<file path="config.mk">
export PLATFORM = ihp-sg13g2
export DESIGN_NAME = fp_divider_flat
export DESIGN_NICKNAME = d
export VERILOG_FILES = /design/src/rtl/fp_divider_if.sv /design/src/rtl/fp_divider.sv /design/src/flat_wrapper.sv
export SDC_FILE = /design/constraint.sdc
export NUM_CORES = 1
export LEC_CHECK = 0
export ABC_AREA = 1
export BUFFER_PORTS_ARGS = -buffer_cell sg13g2_buf_2
export CAP_MARGIN = 10
export CORE_MARGIN = 25
export CORE_UTILIZATION = 52
export DETAILED_ROUTE_END_ITERATION = 16
export HOLD_SLACK_MARGIN = 0.02
export PLACE_DENSITY = 0.73
export SKIP_CTS_REPAIR_TIMING = 1
export SYNTH_ARGS = -nofsm -noshare
export SYNTH_HDL_FRONTEND = slang
export SYNTH_SLANG_ARGS = --single-unit
</file>
<file path="constraint.sdc">
create_clock -name clk -period 1 [get_ports clk]
set_input_delay 0 -clock clk [delete_from_list [all_inputs] [get_ports clk]]
set_output_delay 0 -clock clk [all_outputs]
set_load 0.02 [all_outputs]
</file>
<file path="src/rtl/fp_divider_if.sv">
// Operand/result bundle for the 8-bit floating-point divider.
// start is sampled only while the divider is idle; done pulses once and q/flags are valid with it.
interface fp_divider_if;
    logic       start;
    logic [7:0] a;
    logic [7:0] b;
    logic       busy;
    logic       done;
    logic [7:0] q;
    logic       overflow;
    logic       underflow;
    logic       div_by_zero;

    modport master (
        output start, a, b,
        input  busy, done, q, overflow, underflow, div_by_zero
    );

    modport slave (
        input  start, a, b,
        output busy, done, q, overflow, underflow, div_by_zero
    );
endinterface

</file>
<file path="src/rtl/fp_divider.sv">
// Sequential floating-point divider q = a / b using restoring mantissa division.
// Fixed latency: one quotient bit per clock, then a normalise/classify cycle.
module fp_divider #(
    parameter int EXP_W  = 3,
    parameter int FRAC_W = 4,
    parameter int BIAS   = 3
) (
    input  logic            clk,
    input  logic            rst,
    fp_divider_if.slave     bus,
    output logic [2:0]      o_dbg_state
);
    localparam int W     = 1 + EXP_W + FRAC_W;
    localparam int M_W   = FRAC_W + 1;
    localparam int Q_W   = FRAC_W + 2;
    localparam int R_W   = M_W + 1;
    localparam int E_W   = EXP_W + 3;
    localparam int CNT_W = $clog2(Q_W);
    localparam logic signed [E_W-1:0] EXP_MAX = E_W'((1 << EXP_W) - 1);

    typedef enum logic [2:0] {
        S_IDLE = 3'd0,
        S_LOAD = 3'd1,
        S_DIV  = 3'd2,
        S_NORM = 3'd3,
        S_DONE = 3'd4
    } state_t;

    state_t             r_state, w_next;
    logic [W-1:0]       r_a, r_b;
    logic               r_sign, r_a_zero, r_b_zero;
    logic [EXP_W-1:0]   r_ea, r_eb;
    logic [M_W-1:0]     r_mb;
    logic [R_W-1:0]     r_rem;
    logic [Q_W-1:0]     r_quo;
    logic [CNT_W-1:0]   r_cnt;
    logic [W-1:0]       r_q;
    logic               r_ovf, r_unf, r_dz;

    logic               w_busy, w_done;
    logic               w_ge;
    logic [R_W-1:0]     w_rem_sub;
    logic signed [E_W-1:0] w_e, w_exp;
    logic [FRAC_W-1:0]  w_frac;
    logic [W-1:0]       w_q;
    logic               w_ovf, w_unf, w_dz;

    always_comb begin
        w_next = r_state;
        w_busy = 1'b0;
        w_done = 1'b0;
        case (r_state)
            S_IDLE: if (bus.start) w_next = S_LOAD;
            S_LOAD: begin
                w_busy = 1'b1;
                w_next = S_DIV;
            end
            S_DIV: begin
                w_busy = 1'b1;
                if (r_cnt == CNT_W'(Q_W - 1)) w_next = S_NORM;
            end
            S_NORM: begin
                w_busy = 1'b1;
                w_next = S_DONE;
            end
            S_DONE: begin
                w_done = 1'b1;
                w_next = S_IDLE;
            end
            default: w_next = S_IDLE;
        endcase
    end

    always_ff @(posedge clk) begin
        if (rst) r_state <= S_IDLE;
        else     r_state <= w_next;
    end

    // One restoring step: the remainder never exceeds twice the divisor, so R_W bits suffice.
    always_comb begin
        w_ge      = (r_rem >= {1'b0, r_mb});
        w_rem_sub = w_ge ? (r_rem - {1'b0, r_mb}) : r_rem;
    end

    always_comb begin
        w_e = $signed({{(E_W-EXP_W){1'b0}}, r_ea}) - $signed({{(E_W-EXP_W){1'b0}}, r_eb})
              + $signed(E_W'(BIAS));
        if (r_quo[Q_W-1]) begin
            w_frac = r_quo[Q_W-2:1];
            w_exp  = w_e;
        end else begin
            w_frac = r_quo[FRAC_W-1:0];
            w_exp  = w_e - E_W'(1);
        end
        w_q   = {r_sign, w_exp[EXP_W-1:0], w_frac};
        w_ovf = 1'b0;
        w_unf = 1'b0;
        w_dz  = 1'b0;
        if (r_b_zero) begin
            w_q  = {r_sign, {(W-1){1'b1}}};
            w_dz = 1'b1;
        end else if (r_a_zero) begin
            w_q = {r_sign, {(W-1){1'b0}}};
        end else if (w_exp > EXP_MAX) begin
            w_q   = {r_sign, {(W-1){1'b1}}};
            w_ovf = 1'b1;
        end else if (w_exp < $signed(E_W'(1))) begin
            w_q   = {r_sign, {(W-1){1'b0}}};
            w_unf = 1'b1;
        end
    end

    always_ff @(posedge clk) begin
        if (rst) begin
            r_a      <= '0;
            r_b      <= '0;
            r_sign   <= 1'b0;
            r_a_zero <= 1'b0;
            r_b_zero <= 1'b0;
            r_ea     <= '0;
            r_eb     <= '0;
            r_mb     <= '0;
            r_rem    <= '0;
            r_quo    <= '0;
            r_cnt    <= '0;
            r_q      <= '0;
            r_ovf    <= 1'b0;
            r_unf    <= 1'b0;
            r_dz     <= 1'b0;
        end else begin
            case (r_state)
                S_IDLE: if (bus.start) begin
                    r_a <= bus.a;
                    r_b <= bus.b;
                end
                S_LOAD: begin
                    r_sign   <= r_a[W-1] ^ r_b[W-1];
                    r_ea     <= r_a[W-2:FRAC_W];
                    r_eb     <= r_b[W-2:FRAC_W];
                    r_a_zero <= (r_a[W-2:FRAC_W] == '0);
                    r_b_zero <= (r_b[W-2:FRAC_W] == '0);
                    r_mb     <= {1'b1, r_b[FRAC_W-1:0]};
                    r_rem    <= {1'b0, 1'b1, r_a[FRAC_W-1:0]};
                    r_quo    <= '0;
                    r_cnt    <= '0;
                end
                S_DIV: begin
                    r_rem <= {w_rem_sub[R_W-2:0], 1'b0};
                    r_quo <= {r_quo[Q_W-2:0], w_ge};
                    r_cnt <= r_cnt + CNT_W'(1);
                end
                // Results are loaded here so they are visible exactly while done is high.
                S_NORM: begin
                    r_q   <= w_q;
                    r_ovf <= w_ovf;
                    r_unf <= w_unf;
                    r_dz  <= w_dz;
                end
                default: ;
            endcase
        end
    end

    assign bus.busy        = w_busy;
    assign bus.done        = w_done;
    assign bus.q           = r_q;
    assign bus.overflow    = r_ovf;
    assign bus.underflow   = r_unf;
    assign bus.div_by_zero = r_dz;
    assign o_dbg_state     = r_state;
endmodule

</file>
<file path="src/flat_wrapper.sv">
// flat-port wrapper written by rule: the top's interface ports become plain ports
module fp_divider_flat 
#(
    parameter int EXP_W  = 3,
    parameter int FRAC_W = 4,
    parameter int BIAS   = 3
)
  (clk, rst, o_dbg_state, bus_start, bus_a, bus_b, bus_busy, bus_done, bus_q, bus_overflow, bus_underflow, bus_div_by_zero);
  fp_divider_if bus_i ();
  input  logic clk;
  input  logic rst;
  output logic [2:0] o_dbg_state;
  input wire logic [$bits(bus_i.start)-1:0] bus_start;
  input wire logic [$bits(bus_i.a)-1:0] bus_a;
  input wire logic [$bits(bus_i.b)-1:0] bus_b;
  output wire logic [$bits(bus_i.busy)-1:0] bus_busy;
  output wire logic [$bits(bus_i.done)-1:0] bus_done;
  output wire logic [$bits(bus_i.q)-1:0] bus_q;
  output wire logic [$bits(bus_i.overflow)-1:0] bus_overflow;
  output wire logic [$bits(bus_i.underflow)-1:0] bus_underflow;
  output wire logic [$bits(bus_i.div_by_zero)-1:0] bus_div_by_zero;
  assign bus_i.start = bus_start;
  assign bus_i.a = bus_a;
  assign bus_i.b = bus_b;
  assign bus_busy = bus_i.busy;
  assign bus_done = bus_i.done;
  assign bus_q = bus_i.q;
  assign bus_overflow = bus_i.overflow;
  assign bus_underflow = bus_i.underflow;
  assign bus_div_by_zero = bus_i.div_by_zero;
  fp_divider #(.EXP_W(EXP_W), .FRAC_W(FRAC_W), .BIAS(BIAS)) u_core (.clk(clk), .rst(rst), .bus(bus_i), .o_dbg_state(o_dbg_state));
endmodule
</file>
## Yosys cells after proc, flatten, opt, wreduce, memory -nomap -nowiden

Cells that the tools add are included.

| cells by class | value |
|---|---|
| add/sub/neg operators | 5 |
| $lt $le $gt $ge | 3 |
| equality and inequality tests | 7 |
| multiplexer cells | 23 |
| bitwise logic cells | 1 |
| reductions and logical operators | 7 |

Operators with widths:

| operator | count |
|---|---|
| $mux W7 | 4 |
| $pmux W6 S2 | 2 |
| $pmux W3 S4 | 1 |
| $mux W1 | 10 |
| $logic_not A3 Y1 | 3 |
| $add A6 B3 Y6 const B | 1 |
| $eq A3 B2 Y1 const B | 2 |
| $eq A3 B3 Y1 const B | 2 |
| $ge A6 B5 Y1 | 1 |
| $gt A6 B4 Y1 const B | 1 |
| $lt A6 B2 Y1 const B | 1 |
| $mux W3 | 2 |
| $mux W6 | 1 |
| $pmux W3 S2 | 1 |
| $sub A6 B2 Y6 const B | 1 |
| $mux W5 | 1 |
| $sub A5 B5 Y5 | 1 |
| $mux W4 | 1 |
| $reduce_and A2 Y1 | 2 |
| $sub A3 B3 Y4 | 1 |
| $add A3 B1 Y3 const B | 1 |
| $eq A3 B1 Y1 const B | 1 |
| $reduce_or A3 Y1 | 1 |
| $ne A2 B1 Y1 const B | 1 |
| 3 further kinds | 3 |

| storage, ports and cells | value |
|---|---|
| bits in registers | 59 |
| output and inout bits | 16 |
| word-level logic and storage cells | 62 |

## Depth between registers and ports, before layout

Gate-level depths: netlist (run 1).

| logic depth | value |
|---|---|
| depth after elaboration | 9 |
| mapped depth | 15 |

## Worst setup path before layout (run 1)

No wires, ideal clock.

| timing path | value |
|---|---|
| path kind | flip-flop to flip-flop |
| from | register u_core.r_eb[1] |
| to | register u_core.r_q[0] (netlist: u_core.bus.q[0]) |
| library setup time | 0.124 ns |
| arrival | 1.019 ns |
| data required time | 0.876 ns |
| slack | -0.144 ns |
| stages on the path, launching flop included | 12 |
| path buffers | 0 |
| cells stage by stage | dfrbpq_1 > nand2_2 > a21oi_2 > xnor2_1 > nand2_2 > nor2_2 > inv_4 > nand3_1 > nand3_1 > nand2_1 > nand2_1 > a21oi_1 |

| on the way | value |
|---|---|
| word-level cells in the longest chain between the ends | 9 |

Ends and longest elaborated chain:

| element | line | RTL |
|---|---|---|
| from (decl) | fp_divider.sv:32 | `logic [EXP_W-1:0] r_ea, r_eb;` |
| from (signal assigned) | fp_divider.sv:139 | `r_eb <= r_b[W-2:FRAC_W];` |
| $sub A3 B3 Y4 (*) | fp_divider.sv:86 | `w_e = $signed({{(E_W-EXP_W){1'b0}}, r_ea}) - $signed({{(E_W-EXP_W){1'b0}}, r_eb})` |
| $add A6 B3 Y6 (*) | fp_divider.sv:87 | `+ $signed(E_W'(BIAS));` |
| $sub A6 B2 Y6 | fp_divider.sv:93 | `w_exp = w_e - E_W'(1);` |
| $mux W6 (*) | fp_divider.sv:88 | `if (r_quo[Q_W-1]) begin` |
| $lt A6 B2 Y1 | fp_divider.sv:107 | `end else if (w_exp < $signed(E_W'(1))) begin` |
| $mux W7 | fp_divider.sv:107 |  |
| $mux W7 (*) | fp_divider.sv:104 | `end else if (w_exp > EXP_MAX) begin` |
| $mux W7 (*) | fp_divider.sv:102 | `end else if (r_a_zero) begin` |
| $mux W7 (*) | fp_divider.sv:99 | `if (r_b_zero) begin` |
| to (signal assigned) | fp_divider.sv:154 | `r_q <= w_q;` |
| to (decl) | fp_divider.sv:37 | `logic [W-1:0] r_q;` |

Every way passes the cells marked *; elsewhere a longest branch is shown, timed or not.
A chain may end at the register's enable or synchronous reset.

## Worst setup path after layout (run 1)

| timing path | value |
|---|---|
| from | register u_core.r_ea[1] |
| to | register u_core.r_q[3] (netlist: u_core.bus.q[3]) |

| on the way | value |
|---|---|
| word-level cells in the longest chain between the ends | 9 |

Ends and longest elaborated chain:

| element | line | RTL |
|---|---|---|
| from (decl) | fp_divider.sv:32 |  |
| from (signal assigned) | fp_divider.sv:138 | `r_ea <= r_a[W-2:FRAC_W];` |
| $sub A3 B3 Y4 (*) | fp_divider.sv:86 |  |
| $add A6 B3 Y6 (*) | fp_divider.sv:87 |  |
| $sub A6 B2 Y6 | fp_divider.sv:93 |  |
| $mux W6 (*) | fp_divider.sv:88 |  |
| $lt A6 B2 Y1 | fp_divider.sv:107 |  |
| $mux W7 | fp_divider.sv:107 |  |
| $mux W7 (*) | fp_divider.sv:104 |  |
| $mux W7 (*) | fp_divider.sv:102 |  |
| $mux W7 (*) | fp_divider.sv:99 |  |

Marks and branches as above.

==> qor.yml, run 1 <==
timing:
  drv_fanout: 1
  rsz0062_at_grt: "true"
  slew_headroom_pct: 92.2
  finClkSkew_ns: 0.00630
  worstMarginPinSlew_ns: 0.196
  setup_viol: 20
  period_needed_ns: 1.25
  period_share_pct: 125
  final.setup.worst_slack_ns: -0.249
  fin_setup_tns_ns: -2.40
  fin_hold_ws_ns: 0.230
  drv_slew: 0
  maxClockFrequency_mhz: 801
  hold_violations: 0
floorplanning:
  core-area_sq_mm: 0.00986
  fp-row-count: 26
  taps: 0
  ios: 35
  die_y_um: 151
  die_w_um: 151
  start_util_pct: 53.6
  die_area_sq_mm: 0.0227
place:
  dp.cells: 477
  dpl_cell_area_sq_mm: 0.00650
  hpwlAfterDp_mm: 6.90
  dp_slack_ns: -0.208
  gp_congestion: 0.480
  io_buffers: 34
layout:
  syn_to_final_growth_pct: 44.8
  nets: 551
  drive_gt1_share_pct: 22.0
  fin_cells: 545
  diodes: 0
  layout_commonest_cell: "buf_1"
  seq_area_sq_mm: 0.00290
  multi_input_area_sq_mm: 0.00214
  design_area_sq_mm: 0.00765
  nFillCells: 408
  final_cell_mix: "buf_1 (73), tiehi (59), dfrbpq_1 (52)"
worst_setup_path:
  path_buf_inv: 3
  cp-start-kind: "flip-flop"
  crit_required_ns: 1.21
  crit_chain: "inv_4, nand2_2, a21oi_2, xnor2_1, nand2_2, nor2_2, inv_4, nand3_1, buf_2, nand3_1, nand2_1, nand2_1, a21oi_1"
  critPathMaxFanout: 4
  endpoint_kind: "flip-flop"
  crit_family: "simple AND/OR/NAND/NOR gates"
  worst_path_largest_cell_delay_ns: 0.20
  cp.arrival_ns: 1.46
  criticalPathCategory: "reg2reg"
  cp_slowest_cell: "dfrbpq_2"
global_route:
  grt_pass1_wl_mm: 14.2
  antenna_found_initial: 0
  grt_usage_pct: 5.69
  grt_pass1_vias: 2485
  globalRouteOverflowTotal: 0
  grt_max_degree: 17
power:
  cellPowerDensity_mw_per_mm2: 1000
  vdd_drop_max_v: 0.0105
  p_leak_nw: 197
hold_path:
  hold_class: "in2reg"
detailed_routing:
  post-route-drc-count: 0
  final_antenna_net_count: 0
  route.vias.total: 2686
  wl_per_cell_um: 17.8
  drt_first_pass_iters: 4
  vias_per_cell: 4.93
  wl_mm: 9.69
  drtIter0Drc: 116
synthesis:
  ys_seq_area_share_pct: 54.7
  ys_seq_elements: 59
  syn_area_sq_mm: 0.00528
  synth_cells: 332
  synth.distinct_cells: 25
  ys_warn_count: 1
  post_synth.cell_area_avg_sq_um: 15.9
clock_tree:
  clockRootBuffer: "buf_4"
  insertion_delay_ns: 0.34
  cts_buffers: 17
  cts-htree-levels: 4
  cts_max_path_buffers: 2
  cts_sinks: 59
  cts_tree: "done"
  clk_pin_slew_ns: 0.03
outcome:
  outcome: "finished with violations"
  violations: "max-fanout violations, negative setup slack"
job:
  cap_viol_max_count: 0
## tightest hold or removal path: stages
cell           delay, ns
dlygate4sd3_1       0.35
buf_2               0.14
a21oi_2             0.04
## power by group
group          switching, mW  internal, mW
sequential             0.110          3.58
clock                  0.728          1.33
combinational           1.02         0.911
total                   1.86          5.82
## cells by family after synthesis
logic type      after synthesis  share of synthesized area [%]
compound gates              115                           20.3
xor+xnor                     15                           4.12
buf+inv                      53                           6.36
flops                        59                           54.7
mux                           4                           1.37
other cells                   1                          0.137
simple gates                 85                           13.0
## metal layers
| metal | GRT usage (%) | wire, um |
|---|---|---|
| Metal4 | 0 | 119 |
| Metal2 | 14.4 | 5620 |
| Metal5 | 0 | 0 |
| Metal3 | 9.03 | 3950 |
## final cells by class
class                   count  share of cell area [%]
clock inverters             5                   0.356
multi-input cells         219                    28.0
clock buffers              27                    6.07
repair buffers            138                    19.0
inverters                  38                    2.99
flip-flops and latches     59                    38.0
tie cells                  59                    5.60
## sequential cells by signal (all words and copies together) (netlist names)
| register | flops |
|---|---|
| u_core.r_eb | 3 |
| u_core.bus.underflow | 1 |
| u_core.bus.div_by_zero | 1 |
| u_core.r_a | 8 |
| u_core.o_dbg_state | 3 |
| u_core.r_ea | 3 |
| u_core.r_rem | 6 |
| u_core.bus.q | 8 |
| u_core.r_cnt | 3 |
| u_core.r_b_zero | 1 |
| u_core.r_mb | 5 |
| u_core.r_sign | 1 |
| u_core.r_b | 8 |
| u_core.r_a_zero | 1 |
| u_core.r_quo | 6 |
| u_core.bus.overflow | 1 |
## metrics by stage
step	total power [mW]	utilization, %
after global routing	8.05	77.6
after detailed placement	5.23	65.9
final	7.69	77.6
after floorplan	4.68	-
after global placement	5.19	65.9
after CTS	7.29	70.9
## path summary, 6_finish.rpt
path	from	to	slack [ns]	cells after the start
setup / recovery	u_core.r_ea[1]	u_core.bus.q[3]	-0.25	13
hold / removal	rst	u_core.r_rem[1]	0.23	3
setup reg to reg	u_core.r_ea[1]	u_core.bus.q[3]	-0.25	13
hold reg to reg	u_core.r_b[2]	u_core.r_b[2]	0.29	2
## cells in the mapped netlist
| cell type | number | area share, % |
|---|---|---|
| a21oi_1 | 56 | 9.6 |
| a21oi_2 | 3 | 0.82 |
| a22oi_1 | 7 | 1.4 |
| and3_1 | 1 | 0.24 |
| buf_1 | 13 | 1.8 |
| buf_2 | 2 | 0.34 |
| dfrbpq_1 | 59 | 55 |
| inv_1 | 35 | 3.6 |
| inv_4 | 3 | 0.62 |
| mux2_1 | 4 | 1.4 |
| nand2_1 | 43 | 5.9 |
| nand2_2 | 5 | 1.0 |
| nand2b_1 | 1 | 0.17 |
| nand3_1 | 9 | 1.5 |
| nand4_1 | 2 | 0.41 |
| nor2_1 | 16 | 2.2 |
| nor2_2 | 2 | 0.41 |
| nor2b_1 | 2 | 0.34 |
| nor3_1 | 2 | 0.34 |
| nor4_1 | 1 | 0.21 |
| o21ai_1 | 49 | 8.4 |
| or2_1 | 1 | 0.17 |
| tiehi | 1 | 0.14 |
| xnor2_1 | 14 | 3.8 |
| xor2_1 | 1 | 0.27 |
Power figures use the tool's default switching activity.
==> run 2: changes to the inputs <==
--- a/config.mk
+++ b/config.mk
@@ -8,11 +8,11 @@
 export ABC_AREA = 1
 export BUFFER_PORTS_ARGS = -buffer_cell sg13g2_buf_2
 export CAP_MARGIN = 10
-export CORE_MARGIN = 25
-export CORE_UTILIZATION = 52
+export CORE_MARGIN = 22
+export CORE_UTILIZATION = 46
 export DETAILED_ROUTE_END_ITERATION = 16
 export HOLD_SLACK_MARGIN = 0.02
-export PLACE_DENSITY = 0.73
+export PLACE_DENSITY = 0.65
 export SKIP_CTS_REPAIR_TIMING = 1
 export SYNTH_ARGS = -nofsm -noshare
 export SYNTH_HDL_FRONTEND = slang
==> constraint.sdc (replaced) <==
create_clock -name clk -period 1 [get_ports clk]
set_input_delay 0.1 -clock clk [delete_from_list [all_inputs] [get_ports clk]]
set_output_delay 0.1 -clock clk [all_outputs]
set_load 0.02 [all_outputs]
==> run 2 against run 1 <==
  * The flow still finishes with violations (max-fanout violations, negative setup slack)
  * Largest cell class unchanged
  * Register-to-register slack better by 0.02 ns
  * Combinational power down 9%
  * Routed wire length down 4.4%
  * First-iteration DRC count up 24%
  * Flip-flop and latch count unchanged
  * Die area up 0.50%
  * Final cell count down 2.2%
  * Sequential share of layout area up 0.90 points
==> qor.yml, run 2 (same netlist as run 1, synthesis figures left out) <==
outcome:
  outcome: "finished with violations"
  violations: "max-fanout violations, negative setup slack"
clock_tree:
  cts_sinks: 59
  cts_buffers: 17
  cts_max_path_buffers: 2
  clk_pin_slew_ns: 0.03
  insertion_delay_ns: 0.33
  cts-htree-levels: 4
  clockRootBuffer: "buf_4"
  cts_tree: "done"
timing:
  final.setup.worst_slack_ns: -0.231
  finClkSkew_ns: 0.00752
  hold_violations: 0
  drv_fanout: 1
  drv_slew: 0
  setup_viol: 14
  slew_headroom_pct: 92.5
  maxClockFrequency_mhz: 812
  period_needed_ns: 1.23
  worstMarginPinSlew_ns: 0.188
  rsz0062_at_grt: "true"
  period_share_pct: 123
layout:
  layout_commonest_cell: "buf_1"
  syn_to_final_growth_pct: 41.5
  drive_gt1_share_pct: 22.0
  final_cell_mix: "buf_1 (62), tiehi (59), a21oi_1 (52), dfrbpq_1 (52), o21ai_1 (49)"
  diodes: 0
  nFillCells: 576
  post-route-util_pct: 66.0
  nets: 540
  design_area_sq_mm: 0.00747
floorplanning:
  core-area_sq_mm: 0.0113
  ios: 35
  die_w_um: 151
  die_y_um: 151
  taps: 0
  die_area_sq_mm: 0.0228
  fp-row-count: 28
  start_util_pct: 46.6
place:
  dpl_cell_area_sq_mm: 0.00650
  hpwlAfterDp_mm: 6.94
  gp_congestion: 0.491
  io_buffers: 34
worst_setup_path:
  r2r_cells: 11
  cp.arrival_ns: 1.44
  cp-start-kind: "flip-flop"
  criticalPathCategory: "reg2reg"
  endpoint_kind: "flip-flop"
  crit_required_ns: 1.21
  critPathMaxFanout: 5
global_route:
  antenna_found_initial: 0
  grt_pass1_vias: 2620
  grt_max_degree: 17
  grt_usage_pct: 5.78
  grt_pass1_wl_mm: 14.8
  globalRouteOverflowTotal: 0
power:
  p_sw_mw: 1.78
  vdd_drop_max_v: 0.0180
  p_int_mw: 5.68
  cellPowerDensity_mw_per_mm2: 998
  p_leak_nw: 289
  seqPwrFrac_pct: 49.5
  clkPwrFrac_pct: 27.1
  swShare_pct: 23.8
  p_comb_share_pct: 23.4
job:
  cap_viol_max_count: 0
detailed_routing:
  route.vias.total: 2621
  wl_mm: 9.26
  drt_first_pass_iters: 4
  drtIter0Drc: 144
  final_antenna_net_count: 0
  wl_per_cell_um: 17.4
  post-route-drc-count: 0
  vias_per_cell: 4.92
hold_path:
  hold_class: "in2reg"
  holdPathStages: 3
-- run 2: cell count changes in the layout (fill, tap and decap cells not counted) --
cell	change
a21oi_1	+2
a21oi_2	-2
buf_1	-11
buf_16	-1
buf_4	+5
buf_8	-4
dlygate4sd3_1	-1
inv_1	-2
inv_2	+1
inv_4	+1
nand2_1	+3
nand2_2	-3
-- run 2: routing by layer --
metal   routed length (um)  global-route usage, %  part of all wire (%)
Metal2                5210                   14.8                    56
Metal5                   0                      0                     0
Metal3                3930                   9.01                    42
Metal4                 119                      0                   1.3
-- run 2: path summary, 6_finish.rpt --
path                  startpoint               endpoint  slack (ns)
hold / removal         bus_start  u_core.o_dbg_state[0]        0.02
setup reg to reg  u_core.r_ea[0]        u_core.bus.q[2]       -0.23
setup / recovery  u_core.r_ea[0]        u_core.bus.q[2]       -0.23
hold reg to reg    u_core.r_a[3]          u_core.r_a[3]        0.29
-- run 2: critical path: stages, from the launching register on --
cell and delay, ns:
dfrbpq_2 0.20, inv_4 0.03, nand2_2 0.06, a21oi_2 0.08, xnor2_1 0.14, nand2_2 0.11, a21oi_2 0.09, nand3_1 0.19
nand3_1 0.08, nand2_1 0.05, nand2_1 0.04, a21oi_1 0.06
-- run 2: through the flow --
stage | hold WS [ns] | setup WS (ns) | total power [mW] | setup TNS (ns) | std cells
after global routing | 0.0298 | -0.334 | 7.82 | -3.33 | 533
after floorplan | 0.241 | -0.132 | 4.68 | -1.11 | 390
after global placement | 0.270 | -0.161 | 5.22 | -1.54 | 475
after CTS | -0.0705 | -0.233 | 7.30 | -2.50 | 506
after detailed placement | 0.274 | -0.217 | 5.27 | -2.30 | 475
final | 0.0155 | -0.231 | 7.46 | -2.04 | 533
-- run 2: layout make-up --
cell class,instances,area (sq um),share of cell area [%]
clock buffers,26,457,6.12
clock inverters,5,27.2,0.364
inverters,38,236,3.16
multi-input cells,219,2120,28.4
flip-flops and latches,59,2900,38.9
tie cells,59,428,5.73
repair buffers,127,1300,17.4
-- run 2: power by group through the flow --
stage	sequential (mW)	clock, mW	combinational, mW
2_1_floorplan	3.73	0	0.955
3_3_place_gp	3.71	0	1.51
3_5_place_dp	3.71	0	1.55
4_1_cts	3.68	2.06	1.56
5_1_grt	3.71	2.16	1.95
6_report	3.69	2.02	1.75
==> run 3: changes to the inputs <==
--- a/config.mk
+++ b/config.mk
@@ -8,11 +8,12 @@
 export ABC_AREA = 1
 export BUFFER_PORTS_ARGS = -buffer_cell sg13g2_buf_2
 export CAP_MARGIN = 10
+export CORE_ASPECT_RATIO = 0.8
 export CORE_MARGIN = 22
-export CORE_UTILIZATION = 46
+export CORE_UTILIZATION = 45
 export DETAILED_ROUTE_END_ITERATION = 16
 export HOLD_SLACK_MARGIN = 0.02
-export PLACE_DENSITY = 0.65
+export PLACE_DENSITY = 0.64
 export SKIP_CTS_REPAIR_TIMING = 1
 export SYNTH_ARGS = -nofsm -noshare
 export SYNTH_HDL_FRONTEND = slang
==> run 3 against run 2 <==
  * Highest routed layer unchanged
  * Design area rose by 1.2%
  * Largest power group unchanged
  * Fmax fell by 2.9%
  * Core utilization rose by 0.19 points
  * Via count fell by 0.57%
  * The run still ends with max-fanout violations, negative setup slack unresolved
==> qor.yml, run 3 (same netlist as run 1, synthesis figures left out) <==
timing:
  drv_slew: 0
  fin_hold_ws_ns: 0.0291
  drv_fanout: 1
  maxClockFrequency_mhz: 788
  final.setup.worst_slack_ns: -0.268
  worstMarginPinSlew_ns: 0.191
  period_share_pct: 127
  period_needed_ns: 1.27
  hold_violations: 0
  slew_headroom_pct: 92.4
  finClkSkew_ns: 0.00375
  rsz0062_at_grt: "true"
  setup_viol: 14
global_route:
  grt_usage_pct: 5.62
  grt_pass1_wl_mm: 14.7
  globalRouteOverflowTotal: 0
  grt_pass1_vias: 2674
  grt_max_degree: 17
  antenna_found_initial: 0
power:
  cellPowerDensity_mw_per_mm2: 1000
  swShare_pct: 24.1
  seqPwrFrac_pct: 48.8
  clkPwrFrac_pct: 27.1
  vdd_drop_max_v: 0.0217
  p_sw_mw: 1.82
  p_int_mw: 5.74
  p_comb_share_pct: 24.2
  p_leak_nw: 287
layout:
  syn_to_final_growth_pct: 43.1
  drive_gt1_share_pct: 23.3
  design_area_sq_mm: 0.00756
  nFillCells: 595
  nets: 547
  layout_commonest_cell: "buf_1"
  final_cell_mix: "buf_1 (71), tiehi (59), dfrbpq_1 (52)"
  diodes: 0
floorplanning:
  fp-row-count: 25
  die_area_sq_mm: 0.0233
  die_w_um: 165
  ios: 35
  start_util_pct: 46.2
  core-area_sq_mm: 0.0114
  die_y_um: 141
  taps: 0
worst_setup_path:
  critPathMaxFanout: 5
  criticalPathCategory: "reg2reg"
  endpoint_kind: "flip-flop"
  cp.arrival_ns: 1.47
  cp-start-kind: "flip-flop"
  crit_required_ns: 1.20
detailed_routing:
  drtIter0Drc: 138
  wl_per_cell_um: 17.7
  route.vias.total: 2606
  wl_mm: 9.57
  vias_per_cell: 4.82
  final_antenna_net_count: 0
  drt_first_pass_iters: 4
  post-route-drc-count: 0
clock_tree:
  clk_pin_slew_ns: 0.03
  cts_max_path_buffers: 2
  cts_sinks: 59
  cts_tree: "done"
  cts-htree-levels: 4
  cts_buffers: 17
  insertion_delay_ns: 0.33
  clockRootBuffer: "buf_4"
place:
  dpl_cell_area_sq_mm: 0.00650
  hpwlAfterDp_mm: 7.04
  dp_slack_ns: -0.229
  io_buffers: 34
  gp_congestion: 0.490
hold_path:
  hold_class: "in2reg"
outcome:
  violations: "max-fanout violations, negative setup slack"
  outcome: "finished with violations"
job:
  cap_viol_max_count: 0
## run 3: final cells by class
cell class | instances | area, sq um | share of cell area, %
Timing Repair Buffer | 134 | 1340 | 17.7
Inverter | 38 | 230 | 3.05
Multi-Input combinational cell | 219 | 2170 | 28.7
Tie cell | 59 | 428 | 5.66
Clock inverter | 5 | 27.2 | 0.360
Sequential cell | 59 | 2900 | 38.4
Clock buffer | 27 | 464 | 6.14
## run 3: through the flow
step                power, mW  instances  TNS [ns]  util [%]
floorplan                4.68        390     -1.11         -
global placement         5.21        479     -1.62      56.9
detailed placement       5.25        479     -2.21      56.9
CTS                      7.31        511     -2.44      61.2
global route             7.94        541     -3.73      66.1
finish                   7.56        541     -2.33      66.1
## run 3: final timing paths
path                                      from                    end  slack, ns  cells after the start
worst max-delay path            u_core.r_ea[0]        u_core.bus.q[3]      -0.27                     13
worst min-delay path                 bus_start  u_core.o_dbg_state[0]       0.03                      3
worst max register to register  u_core.r_ea[0]        u_core.bus.q[3]      -0.27                     13
worst min register to register   u_core.r_a[0]          u_core.r_a[0]       0.29                      2
## run 3: routing by layer
metal   wire length, um  vias up  global-route usage, %
Metal5                0        -                      0
Metal4               73        0                      0
Metal3             4200       16                   9.52
Metal2             5300     1086                   13.4
Metal1                -     1504                      -
## run 3: power groups by stage
stage | Clock [mW] | Sequential (mW) | Combinational [mW]
final | 2.05 | 3.69 | 1.83
after global routing | 2.20 | 3.71 | 2.03
after CTS | 2.09 | 3.68 | 1.54
after detailed placement | 0 | 3.72 | 1.53
after global placement | 0 | 3.71 | 1.50
after floorplan | 0 | 3.73 | 0.955
## run 3: critical path: stages (launching register included)
cell	delay, ns
dfrbpq_2	0.20
inv_4	0.03
nand2_2	0.06
a21oi_2	0.08
xnor2_1	0.14
nand2_2	0.11
nor2_2	0.11
inv_4	0.04
nand3_1	0.04
buf_4	0.10
nand3_1	0.06
nand2_1	0.04
nand2_1	0.05
a21oi_1	0.07
